Note: the PDK is modified. The flow below ran on ASAP7 with modified .lib files, in which the cells' delays, pin capacitances and power were randomly rescaled. The results are therefore not those of the original ASAP7. The other PDK files (.lef, .gds, wire RC) are unchanged.

===== src/rtl/ppu_spr_line.sv =====
// Per-scanline sprite renderer: the staging slots for the next line are copied to the active set at line_start.
// Each pixel step resolves the lowest-index opaque sprite and detects a sprite-0 hit.
module ppu_spr_line #(
    parameter int NUM_SPR = 8,
    parameter int SLOT_W  = (NUM_SPR > 1) ? $clog2(NUM_SPR) : 1
) (
    input  logic              clk,
    input  logic              reset_n,
    input  logic              line_start,
    input  logic              pix_en,
    input  logic              ld_en,
    input  logic [SLOT_W-1:0] ld_slot,
    input  logic [7:0]        ld_x,
    input  logic [7:0]        ld_attr,
    input  logic [7:0]        ld_low,
    input  logic [7:0]        ld_high,
    input  logic              ld_spr0,
    input  logic              bg_opaque,
    input  logic              clip_left,
    input  logic              hit_clr,
    output logic [3:0]        pixel,
    output logic              pix_behind,
    output logic              spr0_hit
);

    logic       stg_valid_q [NUM_SPR], stg_valid_d [NUM_SPR];
    logic       stg_spr0_q  [NUM_SPR], stg_spr0_d  [NUM_SPR];
    logic [7:0] stg_x_q     [NUM_SPR], stg_x_d     [NUM_SPR];
    logic [7:0] stg_attr_q  [NUM_SPR], stg_attr_d  [NUM_SPR];
    logic [7:0] stg_low_q   [NUM_SPR], stg_low_d   [NUM_SPR];
    logic [7:0] stg_high_q  [NUM_SPR], stg_high_d  [NUM_SPR];
    logic       act_valid_q [NUM_SPR], act_valid_d [NUM_SPR];
    logic       act_spr0_q  [NUM_SPR], act_spr0_d  [NUM_SPR];
    logic [7:0] act_x_q     [NUM_SPR], act_x_d     [NUM_SPR];
    logic [7:0] act_attr_q  [NUM_SPR], act_attr_d  [NUM_SPR];
    logic [7:0] act_low_q   [NUM_SPR], act_low_d   [NUM_SPR];
    logic [7:0] act_high_q  [NUM_SPR], act_high_d  [NUM_SPR];
    logic [3:0] act_cnt_q   [NUM_SPR], act_cnt_d   [NUM_SPR];
    logic [8:0] pcnt_q, pcnt_d;
    logic [3:0] pixel_q, pixel_d;
    logic       behind_q, behind_d;
    logic       hit_q, hit_d;

    logic       win_found, win_behind, spr0_src, visible, hit_set, ld_ok;
    logic [3:0] win_pix;

    function automatic logic [7:0] rev8(input logic [7:0] v);
        logic [7:0] r;
        for (int b = 0; b < 8; b++) r[b] = v[7-b];
        return r;
    endfunction

    // Scan from the top slot down so the lowest-index opaque slot wins.
    always_comb begin
        win_found  = 1'b0;
        win_pix    = 4'd0;
        win_behind = 1'b0;
        spr0_src   = 1'b0;
        for (int i = NUM_SPR - 1; i >= 0; i--) begin
            if (act_valid_q[i] && act_x_q[i] == 8'd0 && !act_cnt_q[i][3] &&
                (act_high_q[i][7] || act_low_q[i][7])) begin
                win_found  = 1'b1;
                win_pix    = {act_attr_q[i][1:0], act_high_q[i][7], act_low_q[i][7]};
                win_behind = act_attr_q[i][5];
                if (act_spr0_q[i]) spr0_src = 1'b1;
            end
        end
    end

    assign visible = !(clip_left && pcnt_q < 9'd8) && pcnt_q != 9'd256;
    assign hit_set = spr0_src && bg_opaque && pcnt_q != 9'd255 && visible;
    assign ld_ok   = int'(ld_slot) < NUM_SPR;

    always_comb begin
        stg_valid_d = stg_valid_q;
        stg_spr0_d  = stg_spr0_q;
        stg_x_d     = stg_x_q;
        stg_attr_d  = stg_attr_q;
        stg_low_d   = stg_low_q;
        stg_high_d  = stg_high_q;
        act_valid_d = act_valid_q;
        act_spr0_d  = act_spr0_q;
        act_x_d     = act_x_q;
        act_attr_d  = act_attr_q;
        act_low_d   = act_low_q;
        act_high_d  = act_high_q;
        act_cnt_d   = act_cnt_q;
        pcnt_d      = pcnt_q;
        pixel_d     = pixel_q;
        behind_d    = behind_q;
        hit_d       = hit_q;
        if (line_start) begin
            for (int i = 0; i < NUM_SPR; i++) begin
                act_valid_d[i] = stg_valid_q[i];
                act_spr0_d[i]  = stg_spr0_q[i];
                act_x_d[i]     = stg_x_q[i];
                act_attr_d[i]  = stg_attr_q[i];
                act_low_d[i]   = stg_low_q[i];
                act_high_d[i]  = stg_high_q[i];
                act_cnt_d[i]   = 4'd0;
                stg_valid_d[i] = 1'b0;
            end
            pcnt_d = 9'd0;
        end else if (pix_en) begin
            pixel_d  = (visible && win_found) ? win_pix : 4'd0;
            behind_d = visible && win_found && win_behind;
            if (hit_set) hit_d = 1'b1;
            if (pcnt_q != 9'd256) pcnt_d = pcnt_q + 9'd1;
            for (int i = 0; i < NUM_SPR; i++) begin
                if (act_x_q[i] != 8'd0) begin
                    act_x_d[i] = act_x_q[i] - 8'd1;
                end else if (!act_cnt_q[i][3]) begin
                    act_low_d[i]  = {act_low_q[i][6:0], 1'b0};
                    act_high_d[i] = {act_high_q[i][6:0], 1'b0};
                    act_cnt_d[i]  = act_cnt_q[i] + 4'd1;
                end
            end
        end
        // Applied after the copy so a coincident load lands in staging for the next line.
        if (ld_en && ld_ok) begin
            stg_valid_d[ld_slot] = 1'b1;
            stg_spr0_d[ld_slot]  = ld_spr0;
            stg_x_d[ld_slot]     = ld_x;
            stg_attr_d[ld_slot]  = ld_attr;
            stg_low_d[ld_slot]   = ld_attr[6] ? rev8(ld_low) : ld_low;
            stg_high_d[ld_slot]  = ld_attr[6] ? rev8(ld_high) : ld_high;
        end
        if (hit_clr) hit_d = 1'b0;
    end

    always_ff @(posedge clk or negedge reset_n) begin
        if (!reset_n) begin
            for (int i = 0; i < NUM_SPR; i++) begin
                stg_valid_q[i] <= 1'b0;
                stg_spr0_q[i]  <= 1'b0;
                stg_x_q[i]     <= 8'd0;
                stg_attr_q[i]  <= 8'd0;
                stg_low_q[i]   <= 8'd0;
                stg_high_q[i]  <= 8'd0;
                act_valid_q[i] <= 1'b0;
                act_spr0_q[i]  <= 1'b0;
                act_x_q[i]     <= 8'd0;
                act_attr_q[i]  <= 8'd0;
                act_low_q[i]   <= 8'd0;
                act_high_q[i]  <= 8'd0;
                act_cnt_q[i]   <= 4'd0;
            end
            pcnt_q   <= 9'd0;
            pixel_q  <= 4'd0;
            behind_q <= 1'b0;
            hit_q    <= 1'b0;
        end else begin
            stg_valid_q <= stg_valid_d;
            stg_spr0_q  <= stg_spr0_d;
            stg_x_q     <= stg_x_d;
            stg_attr_q  <= stg_attr_d;
            stg_low_q   <= stg_low_d;
            stg_high_q  <= stg_high_d;
            act_valid_q <= act_valid_d;
            act_spr0_q  <= act_spr0_d;
            act_x_q     <= act_x_d;
            act_attr_q  <= act_attr_d;
            act_low_q   <= act_low_d;
            act_high_q  <= act_high_d;
            act_cnt_q   <= act_cnt_d;
            pcnt_q      <= pcnt_d;
            pixel_q     <= pixel_d;
            behind_q    <= behind_d;
            hit_q       <= hit_d;
        end
    end

    assign pixel      = pixel_q;
    assign pix_behind = behind_q;
    assign spr0_hit   = hit_q;

endmodule


===== config.mk =====
export PLATFORM = asap7
export DESIGN_NAME = ppu_spr_line
export DESIGN_NICKNAME = d
export VERILOG_FILES = /design/src/rtl/ppu_spr_line.sv
export SDC_FILE = /design/constraint.sdc
export NUM_CORES = 1
export LEC_CHECK = 0
export ABC_CLOCK_PERIOD_IN_PS = 562
export BC_NLDM_LIB_FILES = /design/modified/asap7sc7p5t_AO_RVT_FF_nldm_211120.lib /design/modified/asap7sc7p5t_INVBUF_RVT_FF_nldm_220122.lib /design/modified/asap7sc7p5t_OA_RVT_FF_nldm_211120.lib /design/modified/asap7sc7p5t_SIMPLE_RVT_FF_nldm_211120.lib /design/modified/asap7sc7p5t_SEQ_RVT_FF_nldm_220123.lib
export BUFFER_PORTS_ARGS = -buffer_cell BUFx2_ASAP7_75t_R
export CORE_ASPECT_RATIO = 0.75
export CORE_MARGIN = 1.5
export CORE_UTILIZATION = 45
export CORNER = BC
export CTS_BUF_LIST = BUFx2_ASAP7_75t_R
export DETAILED_ROUTE_END_ITERATION = 16
export GPL_TIMING_DRIVEN = 0
export PLACE_DENSITY = 0.63
export SKIP_LAST_GASP = 1
export SLEW_MARGIN = 30
export SYNTH_ARGS = -nofsm -noshare
export SYNTH_HDL_FRONTEND = slang
export SYNTH_SLANG_ARGS = --single-unit

===== constraint.sdc =====
# times in ps, capacitances in fF
create_clock -name clk -period 562 [get_ports clk]
set_input_delay 112.4 -clock clk [delete_from_list [all_inputs] [get_ports clk]]
set_output_delay 112.4 -clock clk [all_outputs]
set_load 1 [all_outputs]

===== asap7_excerpts/config.mk =====
# From asap7/config.mk (excerpt)
# The design's config.mk overrides what is set with ?=.
export DONT_USE_CELLS          = *x1p*_ASAP7* *xp*_ASAP7*
export DONT_USE_CELLS          += SDF* ICG*
export PLACE_DENSITY ?= 0.60
export MIN_ROUTING_LAYER       ?= M2
export MIN_CLK_ROUTING_LAYER   ?= M4
export MAX_ROUTING_LAYER       ?= M7

===== asap7_excerpts/tech.lef =====
# From asap7/lef/asap7_tech_1x_201209.lef (excerpt)
LAYER M1
  TYPE ROUTING ;
  DIRECTION VERTICAL ;
  PITCH 0.036 ;
  WIDTH 0.018 ;
END M1
LAYER M2
  TYPE ROUTING ;
  DIRECTION HORIZONTAL ;
  WIDTH 0.018 ;
  PITCH 0.045 0.036 ;
END M2
LAYER M3
  TYPE ROUTING ;
  DIRECTION VERTICAL ;
  PITCH 0.036 ;
  WIDTH 0.018 ;
END M3
LAYER M4
  TYPE ROUTING ;
  DIRECTION HORIZONTAL ;
  PITCH 0.048 ;
  WIDTH 0.024 ;
END M4
LAYER M5
  TYPE ROUTING ;
  DIRECTION VERTICAL ;
  PITCH 0.048 ;
  WIDTH 0.024 ;
END M5
LAYER M6
  TYPE ROUTING ;
  DIRECTION HORIZONTAL ;
  PITCH 0.064 ;
  WIDTH 0.032 ;
END M6
LAYER M7
  TYPE ROUTING ;
  DIRECTION VERTICAL ;
  PITCH 0.064 ;
  WIDTH 0.032 ;
  TYPE ROUTING ;
  DIRECTION VERTICAL ;
END M7
# From asap7/lef/asap7sc7p5t_28_R_1x_220121a.lef (excerpt)
SITE asap7sc7p5t
  CLASS CORE ;
  SIZE 0.054 BY 0.270 ;
END asap7sc7p5t

===== asap7_excerpts/setRC.tcl =====
# From asap7/setRC.tcl (excerpt)
# Resistance in kohm and capacitance in fF, per um of wire. Final timing uses extracted values instead.
set_layer_rc -layer M2 -resistance 4.62311E-02 -capacitance 1.84542E-01
set_layer_rc -layer M3 -resistance 3.63251E-02 -capacitance 1.53955E-01
set_layer_rc -layer M4 -resistance 2.03083E-02 -capacitance 1.89434E-01
set_layer_rc -layer M5 -resistance 1.93005E-02 -capacitance 1.71593E-01
set_layer_rc -layer M6 -resistance 1.18619E-02 -capacitance 1.76146E-01
set_layer_rc -layer M7 -resistance 1.25311E-02 -capacitance 1.47030E-01
set_wire_rc -signal -resistance 3.23151E-02 -capacitance 1.73323E-01
set_wire_rc -clock -resistance 5.13971E-02 -capacitance 1.44549E-01

===== asap7_excerpts/modified/cells.lib =====
/* modified .lib (not the original values) */
/* An excerpt, not the whole library; the values are the modified ones that the flow read. It holds,
   for a selection of cell families, the type with the most total area after synthesis (run 1). Some
   cells of the worst setup path after layout (run 1) are included. Some of that path's arcs have
   their delay table, with only the index points near the path's slews and loads. Of an arc's
   conditions, only those that set its delay on the path are kept. Further tables are examples, with
   their first few index points only. Units and nominal conditions, the same in each file, are given
   once. Everything else is left out. */
/* /design/modified/asap7sc7p5t_AO_RVT_FF_nldm_211120.lib (modified) */
library (asap7sc7p5t_AO_RVT_FF_nldm_211120) {
  delay_model : table_lookup;
  capacitive_load_unit (1,ff);
  leakage_power_unit : "1pW";
  time_unit : "1ps";
  voltage_unit : "1V";
  nom_voltage : 0.77;
  lu_table_template (delay_template_7x7_x1) {
    variable_1 : input_net_transition;
    variable_2 : total_output_net_capacitance;
  }
  cell (AO21x1_ASAP7_75t_R) {
    area : 0.08748;
    leakage_power () {
      value : 100.879;
    }
    pin (Y) {
      direction : output;
      function : "(A1 * A2) + (B)";
    }
    pin (A1) {
      direction : input;
      capacitance : 0.874211;
    }
    pin (A2) {
      direction : input;
      capacitance : 0.894184;
    }
    pin (B) {
      direction : input;
      capacitance : 0.894593;
    }
  }
  cell (AO22x1_ASAP7_75t_R) {
    area : 0.13122;
    pin (Y) {
      direction : output;
      function : "(A1 * A2) + (B1 * B2)";
      timing () {
        related_pin : "B1";
        timing_sense : positive_unate;
        timing_type : combinational;
        when : "(!A1 * A2 * B2)";
        cell_rise (delay_template_7x7_x1) {
          index_1 ("40, 80, 160");
          index_2 ("0.72, 1.44");
          values ( \
            "16.2652, 18.3629", \
            "19.1329, 21.3001", \
            "22.5952, 24.9089" \
          );
        }
      }
    }
    pin (A1) {
      direction : input;
      capacitance : 0.585321;
    }
    pin (A2) {
      direction : input;
      capacitance : 0.636041;
    }
    pin (B1) {
      direction : input;
      capacitance : 0.619675;
    }
    pin (B2) {
      direction : input;
      capacitance : 0.657242;
    }
  }
}
/* /design/modified/asap7sc7p5t_INVBUF_RVT_FF_nldm_220122.lib (modified) */
library (asap7sc7p5t_INVBUF_RVT_FF_nldm_211120) {
  lu_table_template (delay_template_7x7_x1) {
    variable_1 : input_net_transition;
    variable_2 : total_output_net_capacitance;
  }
  cell (BUFx2_ASAP7_75t_R) {
    area : 0.0729;
    leakage_power () {
      value : 61.7548;
    }
    pin (Y) {
      direction : output;
      function : "A";
      timing () {
        related_pin : "A";
        timing_sense : positive_unate;
        timing_type : combinational;
        cell_rise (delay_template_7x7_x1) {
          index_1 ("5, 10");
          index_2 ("1.44, 2.88");
          values ( \
            "10.6514, 12.571", \
            "11.9312, 13.846" \
          );
        }
      }
    }
    pin (A) {
      direction : input;
      capacitance : 0.55396;
    }
  }
  cell (INVx1_ASAP7_75t_R) {
    area : 0.04374;
    leakage_power () {
      value : 25.7668;
    }
    pin (Y) {
      direction : output;
      function : "!A";
      timing () {
        related_pin : "A";
        timing_sense : negative_unate;
        timing_type : combinational;
        cell_rise (delay_template_7x7_x1) {
          index_1 ("5, 10, 20");
          index_2 ("0.72, 1.44, 2.88");
          values ( \
            "5.86879, 8.10032, 12.47", \
            "7.5389, 10.0005, 14.3505", \
            "9.90243, 13.1722, 18.3247" \
          );
        }
      }
    }
    pin (A) {
      direction : input;
      capacitance : 0.854645;
    }
  }
}
/* /design/modified/asap7sc7p5t_OA_RVT_FF_nldm_211120.lib (modified) */
library (asap7sc7p5t_OA_RVT_FF_nldm_211120) {
  lu_table_template (delay_template_7x7_x1) {
    variable_1 : input_net_transition;
    variable_2 : total_output_net_capacitance;
  }
  power_lut_template (power_template_7x7_x1) {
    variable_1 : input_transition_time;
    variable_2 : total_output_net_capacitance;
  }
  cell (OA21x2_ASAP7_75t_R) {
    area : 0.10206;
    leakage_power () {
      value : 153.911;
    }
    pin (Y) {
      direction : output;
      function : "(A1 * B) + (A2 * B)";
      internal_power () {
        related_pin : "B";
        when : "(!A1 * A2)";
        rise_power (power_template_7x7_x1) {
          index_1 ("5, 10");
          index_2 ("1.44, 2.88, 5.76");
          values ( \
            "0.152559, 0.159619, 0.167486", \
            "0.148413, 0.155005, 0.163291" \
          );
        }
      }
    }
    pin (A1) {
      direction : input;
      capacitance : 0.735845;
    }
    pin (A2) {
      direction : input;
      capacitance : 0.771703;
    }
    pin (B) {
      direction : input;
      capacitance : 0.757222;
    }
  }
  cell (OA31x2_ASAP7_75t_R) {
    area : 0.2187;
    pin (Y) {
      direction : output;
      function : "(A1 * B1) + (A2 * B1) + (A3 * B1)";
      timing () {
        related_pin : "B1";
        timing_sense : positive_unate;
        timing_type : combinational;
        when : "(A1 * !A2 * !A3)";
        cell_rise (delay_template_7x7_x1) {
          index_1 ("5, 10");
          index_2 ("1.44, 2.88, 5.76");
          values ( \
            "21.8084, 24.6926, 29.4963", \
            "22.8546, 25.7216, 30.529" \
          );
        }
      }
    }
    pin (A1) {
      direction : input;
      capacitance : 1.16246;
    }
    pin (A2) {
      direction : input;
      capacitance : 1.16759;
    }
    pin (A3) {
      direction : input;
      capacitance : 1.37884;
    }
    pin (B1) {
      direction : input;
      capacitance : 0.661835;
    }
  }
}
/* /design/modified/asap7sc7p5t_SIMPLE_RVT_FF_nldm_211120.lib (modified) */
library (asap7sc7p5t_SIMPLE_RVT_FF_nldm_250407) {
  lu_table_template (delay_template_7x7) {
    variable_1 : input_net_transition;
    variable_2 : total_output_net_capacitance;
  }
  power_lut_template (power_template_7x7) {
    variable_1 : input_transition_time;
    variable_2 : total_output_net_capacitance;
  }
  cell (AND2x2_ASAP7_75t_R) {
    area : 0.08748;
    cell_leakage_power : 69.456;
    leakage_power () {
      value : 69.456;
    }
    pin (Y) {
      direction : output;
      function : "(A * B)";
    }
    pin (A) {
      direction : input;
      capacitance : 0.616424;
    }
    pin (B) {
      direction : input;
      capacitance : 0.628942;
    }
  }
  cell (AND5x2_ASAP7_75t_R) {
    area : 0.2916;
    pin (Y) {
      direction : output;
      function : "(A * B * C * D * E)";
      timing () {
        related_pin : "C";
        timing_sense : positive_unate;
        timing_type : combinational;
        cell_rise (delay_template_7x7) {
          index_1 ("10, 20, 40, 80");
          index_2 ("5.76, 11.52, 23.04");
          values ( \
            "54.6203, 68.5854, 93.4954", \
            "57.2175, 71.1899, 96.1054", \
            "61.5752, 75.6916, 100.661", \
            "67.6436, 82.0281, 107.417" \
          );
        }
      }
    }
    pin (A) {
      direction : input;
      capacitance : 1.18443;
    }
    pin (B) {
      direction : input;
      capacitance : 1.13207;
    }
    pin (C) {
      direction : input;
      capacitance : 1.16673;
    }
    pin (D) {
      direction : input;
      capacitance : 1.13043;
    }
    pin (E) {
      direction : input;
      capacitance : 1.11765;
    }
  }
  cell (NAND2x1_ASAP7_75t_R) {
    area : 0.08748;
    cell_leakage_power : 66.4507;
    leakage_power () {
      value : 66.4507;
    }
    pin (Y) {
      direction : output;
      function : "(!A) + (!B)";
      timing () {
        related_pin : "A";
        timing_sense : negative_unate;
        timing_type : combinational;
        cell_rise (delay_template_7x7) {
          index_1 ("5, 10");
          index_2 ("0.72, 1.44");
          values ( \
            "6.9019, 8.68391", \
            "8.36064, 10.1533" \
          );
        }
      }
      internal_power () {
        related_pin : "B";
        rise_power (power_template_7x7) {
          index_1 ("5, 10, 20");
          index_2 ("0.72, 1.44, 2.88");
          values ( \
            "0.290071, 0.317141, 0.34191", \
            "0.264562, 0.288048, 0.315366", \
            "0.255544, 0.269594, 0.288444" \
          );
        }
      }
    }
    pin (A) {
      direction : input;
      capacitance : 1.32715;
    }
    pin (B) {
      direction : input;
      capacitance : 1.32908;
    }
  }
  cell (NOR2x1_ASAP7_75t_R) {
    area : 0.08748;
    cell_leakage_power : 36.2396;
    leakage_power () {
      value : 36.2396;
    }
    pin (Y) {
      direction : output;
      function : "(!A * !B)";
      timing () {
        related_pin : "B";
        timing_sense : negative_unate;
        timing_type : combinational;
        cell_fall (delay_template_7x7) {
          index_1 ("40, 80, 160");
          index_2 ("1.44, 2.88");
          values ( \
            "16.4041, 22.6084", \
            "21.0642, 29.2202", \
            "27.2884, 37.9444" \
          );
        }
      }
    }
    pin (A) {
      direction : input;
      capacitance : 1.37269;
    }
    pin (B) {
      direction : input;
      capacitance : 1.39128;
    }
  }
  cell (OR3x1_ASAP7_75t_R) {
    area : 0.08748;
    cell_leakage_power : 47.3244;
    leakage_power () {
      value : 47.3244;
    }
    pin (Y) {
      direction : output;
      function : "(A) + (B) + (C)";
      timing () {
        related_pin : "A";
        timing_sense : positive_unate;
        timing_type : combinational;
        cell_rise (delay_template_7x7) {
          index_1 ("5, 10, 20");
          index_2 ("0.72, 1.44, 2.88");
          values ( \
            "9.88567, 11.9454, 15.8061", \
            "11.2783, 13.3406, 17.2088", \
            "13.1805, 15.2725, 19.1936" \
          );
        }
      }
    }
    pin (A) {
      direction : input;
      capacitance : 0.83673;
    }
    pin (B) {
      direction : input;
      capacitance : 0.784879;
    }
    pin (C) {
      direction : input;
      capacitance : 0.827223;
    }
  }
  cell (TIEHIx1_ASAP7_75t_R) {
    area : 0.04374;
    cell_leakage_power : 0.614041;
    leakage_power () {
      value : 0.614041;
    }
    pin (H) {
      direction : output;
      function : "1";
    }
  }
  cell (XNOR2x2_ASAP7_75t_R) {
    area : 0.16038;
    cell_leakage_power : 138.929;
    leakage_power () {
      value : 138.929;
    }
    pin (Y) {
      direction : output;
      function : "(A * B) + (!A * !B)";
      timing () {
        related_pin : "A";
        timing_sense : non_unate;
        timing_type : combinational;
        cell_rise (delay_template_7x7) {
          index_1 ("5, 10");
          index_2 ("1.44, 2.88, 5.76");
          values ( \
            "20.7353, 23.0027, 27.0735", \
            "21.8907, 24.1635, 28.2302" \
          );
        }
      }
    }
    pin (A) {
      direction : input;
      capacitance : 1.07142;
    }
    pin (B) {
      direction : input;
      capacitance : 1.0042;
    }
  }
}
/* /design/modified/asap7sc7p5t_SEQ_RVT_FF_nldm_220123.lib (modified) */
library (asap7sc7p5t_SEQ_RVT_FF_nldm_220123) {
  lu_table_template (delay_template_7x7) {
    variable_1 : input_net_transition;
    variable_2 : total_output_net_capacitance;
  }
  power_lut_template (passive_power_template_7x1) {
    variable_1 : input_transition_time;
  }
  cell (DFFASRHQNx1_ASAP7_75t_R) {
    area : 0.37908;
    leakage_power () {
      value : 154.444;
    }
    pin (QN) {
      direction : output;
      function : "IQN";
      timing () {
        related_pin : "CLK";
        timing_sense : non_unate;
        timing_type : rising_edge;
        cell_rise (delay_template_7x7) {
          index_1 ("5, 10, 20");
          index_2 ("2.88, 5.76");
          values ( \
            "36.5813, 44.2269", \
            "37.7884, 45.4324", \
            "39.9275, 47.5739" \
          );
        }
      }
    }
    pin (CLK) {
      direction : input;
      capacitance : 0.689318;
      internal_power () {
        when : "(!D * !RESETN * !SETN * !QN)";
        rise_power (passive_power_template_7x1) {
          index_1 ("5, 10, 20");
          values ( \
            "0.230805, 0.227465, 0.224231" \
          );
        }
      }
    }
    pin (D) {
      direction : input;
      capacitance : 0.854098;
    }
    pin (RESETN) {
      direction : input;
      capacitance : 1.09999;
    }
    pin (SETN) {
      direction : input;
      capacitance : 1.59531;
    }
    ff (IQN,IQNN) {
      clear : "!SETN";
      clocked_on : "CLK";
      next_state : "!D";
      preset : "!RESETN";
    }
  }
}

Results with the modified .lib:
# == Cells and area after synthesis (run 1), for the excerpt's cell types ==
# synth_cells_by_type
cell_type,count,area_um2
DFFASRHQNx1,511,193.710
OA21x2,253,25.821
NAND2x1,263,23.007
AO21x1,190,16.621
BUFx2,157,11.445
INVx1,218,9.535
AND2x2,90,7.873
OR3x1,85,7.436
XNOR2x2,44,7.057
NOR2x1,80,6.998
AND5x2,6,1.750
OA31x2,4,0.875
AO22x1,2,0.262
TIEHIx1,1,0.044
other types (25),440,49.791
total,2344,362.226

# == Slew, load and delay along the final worst setup path (run 1) ==
# Loads are pin plus wire capacitance. Wire resistance can move a delay away from a plain table lookup.
# layout_path_start
path_type,reg-to-reg
launch_clock_arrival_ps,72.7
# layout_arcs
cell_type,arc,edges,input_wire_delay_ps,input_transition_ps,fanout,load_cap_fF,arc_delay_ps,out_arrival_ps
DFFASRHQNx1,CLK to QN,rise to rise,0.0,15.9,4,4.03,42.0,114.7
AND5x2,C to Y,rise to rise,0.2,27.7,7,8.82,64.7,179.6
AND4x2,B to Y,rise to rise,3.7,57.1,5,8.34,71.1,254.5
NOR2x1,B to Y,rise to fall,2.6,55.0,2,1.65,19.1,276.2
AND5x1,E to Y,fall to fall,0.1,22.8,1,1.44,38.1,314.4
NOR2x1,B to Y,fall to rise,0.1,15.9,5,5.65,24.6,339.1
AO22x1,B1 to Y,rise to rise,0.5,43.8,1,0.91,17.1,356.7
OA31x2,B1 to Y,rise to rise,0.1,8.8,1,1.10,21.9,378.7
# layout_capture
t_arrival_ps,378.8
required_time_ps,621.4
path_slack_ps,242.6

Results with the modified .lib:
==> results of run 1 <==
-- cell families (layout without fill, tap and decap cells) --
kind of cell    after synthesis  after routing  synth area share [%]
simple gates                706            706                  17.8
compound gates              691            691                  20.4
flops                       511            511                  53.5
buf+inv                     383            584                  5.99
xor+xnor                     52             52                  2.30
other cells                   1            511                0.0121
-- metrics by stage --
stage / power (mW) / setup WS, ps / hold WS [ps] / std cells / setup TNS, ps
finish: 3.06 / 243 / 29.1 / 3281 / 0
global route: 3.16 / 243 / 28.0 / 3281 / 0
CTS: 3.05 / 250 / 26.8 / 3281 / 0
detailed placement: 2.07 / 191 / 32.3 / 3114 / 0
global placement: 2.09 / -362 / 31.8 / 3107 / -147021
floorplan: 1.92 / 235 / 31.2 / 2854 / 0
-- flip-flops by register name, summed over array words and instances, names as in the netlist, 24 cells and up --
signal	count
act_high_q	64
act_attr_q	24
act_cnt_q	32
act_x_q	64
stg_low_q	64
stg_high_q	64
stg_x_q	64
act_low_q	64
stg_attr_q	24
-- layer usage --
layer / up-vias / wire, um / part of all wire [%]
M1: 8633 / - / -
M2: 14900 / 3570 / 37
M3: 2166 / 4310 / 45
M4: 218 / 1470 / 15
M5: 2 / 192 / 2.0
M6: 0 / 1 / 0.010
M7: - / 0 / 0
-- worst max path at each step --
stage,start,endpoint,cells after the start
finish,act_x_q[50],pixel[1],7
global route,act_x_q[50],pixel[1],7
CTS,act_x_q[50],pixel[1],7
detailed placement,pix_en,pcnt_q[8],8
global placement,reset_n,stg_high_q[12],1
floorplan,pix_en,pcnt_q[8],8
-- power groups by stage --
stage	registers, mW	logic, mW	clock network [mW]
CTS	1.25	0.805	0.997
floorplan	1.24	0.678	0
global placement	1.30	0.786	0
global route	1.27	0.845	1.05
detailed placement	1.27	0.801	0
finish	1.25	0.811	0.995
-- area by class of cell --
cell class / count / area (um2) / area share (%)
Tap cell: 226 / 6.59 / 1.62
Sequential cell: 511 / 194 / 47.5
Tie cell: 511 / 22.4 / 5.48
Clock buffer: 159 / 11.6 / 2.84
Clock inverter: 8 / 0.437 / 0.107
Inverter: 218 / 9.54 / 2.34
Multi-Input combinational cell: 1449 / 147 / 36.0
Timing Repair Buffer: 34 / 4.67 / 1.14
Buffer: 165 / 12.1 / 2.98
-- cells in the final DEF, fill, tap and decap left out, types with 62 or more instances in the layout --
cell type    netlist  layout
AND2x2            90      90
AND3x1            78      78
AO21x1           190     190
BUFx2            157     342
DFFASRHQNx1      511     511
INVx1            218     222
NAND2x1          263     263
NOR2x1            80      80
OA211x2           76      76
OA21x2           253     253
OAI21x1           62      62
OR3x1             85      85
TIEHIx1            1     511
==> flow_summary.toml, run 1 <==
[run_status]
status = "finished clean"

[logic_synthesis]
synth_most_common_cell = "DFFASRHQNx1"
synth_top_cell_area_share_pct = 53.5
ys_seq_area_share_pct = 53.5
synth-seq-cells = 511
synth_area_leaders = "DFFASRHQNx1, OA21x2, NAND2x1"
yosys.area.top_type = "DFFASRHQNx1"
synth_cell_types = 39
ys_warn_count = 1
netlist_area_um2 = 362
syn-instance-count = 2344
syn_area_per_cell_um2 = 0.155
async_flop_share_pct = 100
synth-main-ff-cell = "DFFASRHQNx1"
ys_top_cells_by_count = "DFFASRHQNx1, NAND2x1, OA21x2, INVx1, AO21x1"

[finish]
syn_to_final_growth_pct = 12.6
fin_util_pct = 51.3
fillers = 4112
layout-drive-gt1-share_pct = 29.6
stdcell_area_um2 = 408
diodes = 0
num-nets-final = 3038

[global_routing]
use_m3_pct = 21.2
gr-usage-m2_pct = 29.5
top_usage_layer = "M2"
grt_max_degree = 84
grt.overflow.total = 0
grt_pass1_vias = 22400
grtUsagem4_pct = 4.36
grt.total_usage_pct = 11.5
grt_pass1_wl_mm = 13.9

[sta]
fin_crit_ps = 319
clock_skew_ps = 8.44
drv_slew = 0
worst_pin_slew_ps = 242
grt_setup_unrepaired = "false"
fin_crit_sh_pct = 56.8
max_slew_margin_pct = 24.5
fmax_ghz = 3.13
finalHoldViolations = 0
setup_viol = 0

[routing]
vias = 25900
wirelength_mm = 9.55
detail_route.first_pass.iterations = 4
drc = 0
via_per_inst = 7.90
drt_iter0_drc = 654
ant_nets = 0
wl_per_cell_um = 2.91

[clocking]
hold_buffers = 0
postCtsResizedCells = 0
cts_tree = "done"
cts_setup_buffers = 0
clk_pin_slew_ps = 16
htreeDepth = 3
clock_latency_ps = 76
cts_num_sinks = 511
clockRootBuffer = "BUFx2"
cts_made_buffers = 104
cts_max_path_buffers = 3

[critical_path]
cpMostUsedCell = "NOR2x1"
setup.worst_path.end_class = "register"
crit_path_start_kind = "register"
crit_slowest_cell = "AND4x2"
reg2reg_from = "act_x_q[50]"
path_class = "reg2reg"
critPathTopFamily = "simple AND/OR/NAND/NOR gates"
r2r_end = "pixel[1]"
cp_slowest_stage_delay_ps = 71
crit_chain = "AND5x2 -> AND4x2 -> NOR2x1 -> AND5x1 -> NOR2x1 -> AO22x1 -> OA31x2"
reg2regPathDepth = 7
cp_data_arrival_time_ps = 379
critPathMaxFanout = 7
required_ps = 621
critPathBufInv = 0
r2r_slack_ps = 243

[die]
start_util_pct = 45.6
rows = 90
io_pins = 50
core_area_um2 = 795
fp.dieW_um = 35.8
die-area_um2 = 986
dieHeight_um = 27.6

[power]
peakVddDrop_mv = 2.75
intPower_mw = 1.75
clkPwrFrac_pct = 32.5
power_switching_mw = 1.30
p_sw_share_pct = 42.6
power_density_mw_per_mm2 = 7500
p_comb_share_pct = 26.5
p_leak_nw = 170
p_seq_share_pct = 41.0

[placed_design]
placed_cell_area_um2 = 396
dpl.hpwl_mm = 6.62
gp_congestion = 0.603
portBuffers = 27

[hold_path]
min_from = "act_high_q[45]"
min_to = "act_high_q[46]"
min_path_type = "reg2reg"
hold-path-cell-count = 1

[job]
maxCapViolations = 0
(Power assumes the default switching activity.)
==> inputs of run 2 (changes only) <==
--- a/config.mk
+++ b/config.mk
@@ -5,7 +5,8 @@
 export SDC_FILE = /design/constraint.sdc
 export NUM_CORES = 1
 export LEC_CHECK = 0
-export ABC_CLOCK_PERIOD_IN_PS = 562
+export ABC_AREA = 1
+export ABC_CLOCK_PERIOD_IN_PS = 328
 export BC_NLDM_LIB_FILES = /design/modified/asap7sc7p5t_AO_RVT_FF_nldm_211120.lib /design/modified/asap7sc7p5t_INVBUF_RVT_FF_nldm_220122.lib /design/modified/asap7sc7p5t_OA_RVT_FF_nldm_211120.lib /design/modified/asap7sc7p5t_SIMPLE_RVT_FF_nldm_211120.lib /design/modified/asap7sc7p5t_SEQ_RVT_FF_nldm_220123.lib
 export BUFFER_PORTS_ARGS = -buffer_cell BUFx2_ASAP7_75t_R
 export CORE_ASPECT_RATIO = 0.75
==> constraint.sdc (replaced) <==
# times in ps, capacitances in fF
create_clock -name clk -period 328 [get_ports clk]
set_input_delay 65.6 -clock clk [delete_from_list [all_inputs] [get_ports clk]]
set_output_delay 65.6 -clock clk [all_outputs]
set_load 1 [all_outputs]
Results with the modified .lib:
==> run 2 against run 1 <==
  * The flow now finishes with violations (slew limit)
  * Register-to-register slack worse by 200 ps
  * Flip-flop and latch count did not move
  * Synthesized cell count rose by 6.0%
  * First-iteration DRC count up 30%
  * Final area is 3.0% higher
  * Die area is 2.4% higher
  * Critical path depth up 1
  * Clock power rose by 81%
  * Combinational power grew 100%
  * Total power rose by 82%
  * Global-route usage increased by 0.45 points
  * Hold slack worse by 15 ps
  * Largest cell class unchanged
  * Largest power group unchanged
==> flow_summary.toml, run 2 <==
[global_routing]
grt_pass1_vias = 23200
grt.overflow.total = 0
grt_max_degree = 88
grt.total_usage_pct = 11.9
grt_pass1_wl_mm = 14.6

[clocking]
cts_made_buffers = 107
clockRootBuffer = "BUFx2"
clk_pin_slew_ps = 15
clock_latency_ps = 75
cts_max_path_buffers = 3
cts_num_sinks = 511
cts_tree = "done"
cts_setup_buffers = 0
htreeDepth = 3

[routing]
wirelength_mm = 10.1
drt_iter0_drc = 852
route.m4.wl_mm = 1.45
detail_route.first_pass.iterations = 5
drc = 0
via_per_inst = 7.87
wl_m2_mm = 3.82
vias = 27200
wl_per_cell_um = 2.94
ant_nets = 0
m3WireLength_mm = 4.66

[die]
core_area_um2 = 815
fp.dieW_um = 36.2
io_pins = 50
rows = 91
die-area_mm2 = 0.00101
dieHeight_um = 27.9
start_util_pct = 45.6

[critical_path]
path_class = "in2async"
critPathMaxFanout = 87
crit_path_start_kind = "primary input"
cp_data_arrival_time_ps = 405
required_ps = 414
setup.worst_path.end_class = "async pin"

[logic_synthesis]
syn_area_per_cell_um2 = 0.150
yosys.area.top_type = "DFFASRHQNx1"
ys_seq_area_share_pct = 52.1
synth_most_common_cell = "DFFASRHQNx1"
ys_top_cells_by_count = "DFFASRHQNx1, AO21x1, NOR2x1, INVx1, BUFx2"
syn-instance-count = 2484
synth-main-ff-cell = "DFFASRHQNx1"
ys_warn_count = 1
synth-seq-cells = 511
async_flop_share_pct = 100
synth_area_leaders = "DFFASRHQNx1, AO21x1, NOR2x1"
synth_cell_types = 47
synth_top_cell_area_share_pct = 52.1
netlist_area_um2 = 372

[sta]
drv_slew = 33
setup_viol = 0
max_slew_margin_pct = -13.4
fin_tns_setup_ps = 0
fmax_ghz = 3.14
fin_crit_sh_pct = 97.0
finalHoldViolations = 0
setup_slack_ps = 9.92
fin_crit_ps = 318
worst_pin_slew_ps = 363
hold-worst-slack_ps = 13.7
grt_setup_unrepaired = "false"
clock_skew_ps = 6.93

[finish]
layout_common_cells = "DFFASRHQNx1, TIEHIx1, AO21x1"
syn_to_final_growth_pct = 12.9
fin_util_pct = 51.5
diodes = 0
layout-drive-gt1-share_pct = 18.1
num-nets-final = 3191
stdcell_area_um2 = 420

[placed_design]
placed_cell_area_um2 = 405
dp_slack_ps = 21.8
portBuffers = 30
dpl.hpwl_mm = 7.05
gp_congestion = 0.610

[power]
power_density_mw_per_mm2 = 13200
p_comb_share_pct = 29.4
p_leak_nw = 159
peakVddDrop_mv = 2.91
clkPwrFrac_pct = 32.4
p_sw_share_pct = 45.3
power_switching_mw = 2.52
intPower_mw = 3.04
p_seq_share_pct = 38.2

[hold_path]
min_path_type = "in2reg"

[run_status]
failed_checks = "slew limit"
status = "finished, violations left"

[job]
maxCapViolations = 0
==> run 2: cell count changes after synthesis, sizes merged, moves of 41 or more <==
| cell | previous run | this run |
|---|---|---|
| AND2 | 91 | 31 |
| AO21 | 190 | 466 |
| INV | 218 | 314 |
| NAND2 | 263 | 110 |
| NOR2 | 80 | 370 |
| OA21 | 253 | 45 |
| OA211 | 76 | 9 |
| OR2 | 53 | 12 |
| OR3 | 85 | 1 |
==> run 2: worst max-delay path: stages <==
cell and delay [ps]:
BUFx2 8, BUFx2 10, BUFx8 13, BUFx24 18
BUFx16f 22, BUFx16f 19, BUFx16f 32, BUFx24 36
==> run 2: cells by family (layout without fill, tap and decap cells) <==
family                 after synthesis  after routing  share of synthesized area (%)
XOR/XNOR                            14             14                          0.604
flip-flops                         511            511                           52.1
AND/OR/NAND/NOR                    643            643                           16.8
buffers and inverters              486            716                           7.41
other                                1            511                         0.0118
AO/OA/AOI/OAI                      829            829                           23.0
==> run 2: metrics by stage <==
step                      total power [mW]  cells
after detailed placement              3.76   3259
after global routing                  5.74   3452
after floorplan                       3.48   2994
after CTS                             5.54   3449
final                                 5.56   3452
after global placement                3.76   3252
==> run 2: cell type report <==
cell class	count	area, um2
Fill cell	4243	395
Sequential cell	511	194
Multi-Input combinational cell	1486	150
Tie cell	511	22.4
Inverter	314	14.2
Buffer	172	13.4
Clock buffer	177	12.9
Tap cell	228	6.65
Timing Repair Buffer	44	5.77
Clock inverter	9	0.510
==> run 2: path summary, 6_finish.rpt <==
path                                  end  depth (start not counted)      startpoint  slack (ps)
setup / recovery            act_low_q[26]                          8         reset_n          10
hold / removal                   spr0_hit                          4         hit_clr          14
setup reg to reg             act_low_q[3]                          9      act_x_q[0]          45
hold reg to reg            act_high_q[40]                          1  stg_high_q[40]          30
max in group clk             act_low_q[3]                          9      act_x_q[0]          45
min in group asynchronous        spr0_hit                          4         reset_n          17
==> run 2: power by group through the flow <==
stage | Combinational, mW | Clock [mW] | Sequential [mW]
floorplan | 1.38 | 0 | 2.10
global placement | 1.58 | 0 | 2.19
detailed placement | 1.61 | 0 | 2.15
CTS | 1.62 | 1.80 | 2.12
global route | 1.70 | 1.90 | 2.15
finish | 1.64 | 1.80 | 2.13
==> run 2: repair_timing <==
item / 4_1_cts / 5_1_grt
hold endpoints to repair: 2 / 1
hold buffers: 4 / 1
gates resized for setup: 0 / 0
==> run 2: routing by layer <==
layer	up-vias	global-route usage (%)	part of all wire [%]
M1	9070	-	-
M2	15600	30.3	38
M3	2222	22.5	46
M4	231	4.17	14
M5	6	1.83	2.0
M6	0	0	0.089
M7	-	0	0
==> inputs of run 3 (changes only) <==
--- a/config.mk
+++ b/config.mk
@@ -17,6 +17,7 @@
 export DETAILED_ROUTE_END_ITERATION = 16
 export GPL_TIMING_DRIVEN = 0
 export PLACE_DENSITY = 0.63
+export SETUP_SLACK_MARGIN = 40.0
 export SKIP_LAST_GASP = 1
 export SLEW_MARGIN = 30
 export SYNTH_ARGS = -nofsm -noshare
Results with the modified .lib:
==> run 3 against run 2 <==
  * The run still ends with slew limit unresolved
  * Flip-flop and latch count unchanged
  * Setup slack better by 25 ps
  * Global-route usage unchanged
  * Final cell count unchanged
  * Critical endpoint unchanged
  * Highest routed layer unchanged
==> flow_summary.toml, run 3 (same netlist as run 2, synthesis figures left out) <==
[routing]
drt_iter0_drc = 849
drc = 0
route.m4.wl_mm = 1.47
detail_route.first_pass.iterations = 4
wl_m2_mm = 3.80
wl_per_cell_um = 2.94
vias = 27200
via_per_inst = 7.87
wirelength_mm = 10.1
m3WireLength_mm = 4.66
ant_nets = 0

[global_routing]
grt.overflow.total = 0
grt_pass1_vias = 23200
grt_max_degree = 88
grt_pass1_wl_mm = 14.6
grt.total_usage_pct = 11.9

[critical_path]
crit_slowest_cell = "BUFx24"
critPathTopFamily = "buffers and inverters"
cp_slowest_stage_delay_ps = 33
r2r_slack_ps = 45
required_ps = 414
critPathBufInv = 7
setup.worst_path.end_class = "async pin"
cp_data_arrival_time_ps = 379
reg2reg_from = "act_x_q[0]"
path_class = "in2async"
crit_chain = "BUFx2 -> BUFx8 -> BUFx24 -> BUFx16f -> BUFx16f -> BUFx16f -> BUFx24"
crit_path_start_kind = "primary input"
startpoint = "reset_n"
critPathMaxFanout = 87
cpMostUsedCell = "BUFx16f"

[run_status]
failed_checks = "slew limit"
status = "finished, violations left"

[clocking]
cts_max_path_buffers = 3
postCtsResizedCells = 0
cts_setup_buffers = 0
cts_num_sinks = 511
clk_pin_slew_ps = 15
hold_buffers = 4
cts_tree = "done"
cts_made_buffers = 107
clock_latency_ps = 75
htreeDepth = 3
clockRootBuffer = "BUFx2"

[power]
p_seq_share_pct = 38.2
p_sw_share_pct = 45.3
power_density_mw_per_mm2 = 13200
power_switching_mw = 2.52
p_leak_nw = 159
peakVddDrop_mv = 2.91
intPower_mw = 3.04
clkPwrFrac_pct = 32.4
p_comb_share_pct = 29.4

[sta]
finalHoldViolations = 0
setup_slack_ps = 35.2
fin_crit_sh_pct = 89.3
max_slew_margin_pct = -13.4
grt_setup_unrepaired = "false"
fmax_ghz = 3.42
drv_slew = 33
worst_pin_slew_ps = 363
setup_viol = 0
fin_crit_ps = 293
hold-worst-slack_ps = 13.7
clock_skew_ps = 6.92

[placed_design]
portBuffers = 30
dp_slack_ps = 21.8
dpl.hpwl_mm = 7.05
gp_congestion = 0.610
dp.cells = 3259

[die]
core_area_um2 = 815
start_util_pct = 45.6
io_pins = 50
die-area_mm2 = 0.00101
dieHeight_um = 27.9
rows = 91
fp.dieW_um = 36.2

[job]
maxCapViolations = 0

[finish]
layout_common_cells = "DFFASRHQNx1, TIEHIx1, AO21x1"
layout-drive-gt1-share_pct = 18.1
fin_util_pct = 51.5
fillers = 4246
diodes = 0
syn_to_final_growth_pct = 12.9
num-nets-final = 3191
fin_cells = 3452

[hold_path]
min_from = "hit_clr"
min_path_type = "in2reg"
==> run 3: cell counts in the layout (fill, tap and decap cells not counted) <==
No cell type changed its count.
==> run 3: path summary, 6_finish.rpt <==
check | end | cells past startpoint
worst max-delay path | act_low_q[26] | 7
max in group clk | act_low_q[3] | 9
min in group asynchronous | spr0_hit | 4
worst min register to register | act_high_q[40] | 1
worst min-delay path | spr0_hit | 4
worst max register to register | act_low_q[3] | 9
==> run 3: per-layer routing <==
layer	GRT usage, %	up-vias	part of all wire, %
M5	1.83	6	2.0
M1	-	9070	-
M4	4.17	231	15
M7	0	-	0
M6	0	0	0.089
M3	22.5	2234	46
M2	30.3	15600	37
==> run 3: worst min-delay path: cells and delay by family <==
kind,cells,cell delay (ps)
buffers and inverters,3,27
AOI/OAI and AO/OA,1,4
==> run 3: power by group through the flow <==
stage	clock [mW]	sequential, mW	combinational (mW)
floorplan	0	2.10	1.38
global placement	0	2.19	1.58
detailed placement	0	2.15	1.61
CTS	1.80	2.12	1.62
global route	1.90	2.15	1.70
finish	1.80	2.13	1.64
==> run 3: area by class of cell <==
cell class | instances | area, um2 | area share, %
flip-flops and latches | 511 | 194 | 46.1
multi-input cells | 1486 | 150 | 35.8
tie cells | 511 | 22.4 | 5.32
inverters | 314 | 14.2 | 3.38
plain buffers | 172 | 13.4 | 3.18
clock buffers | 177 | 12.9 | 3.07
well taps | 228 | 6.65 | 1.58
repair buffers | 44 | 5.77 | 1.37
clock inverters | 9 | 0.510 | 0.122
==> run 3: stage by stage <==
step	power [mW]	cell area [um2]	TNS, ps
2_1_floorplan	3.48	394	0
3_3_place_gp	3.76	403	-238453
3_5_place_dp	3.76	405	0
4_1_cts	5.54	419	0
5_1_grt	5.74	420	0
6_report	5.56	420	0
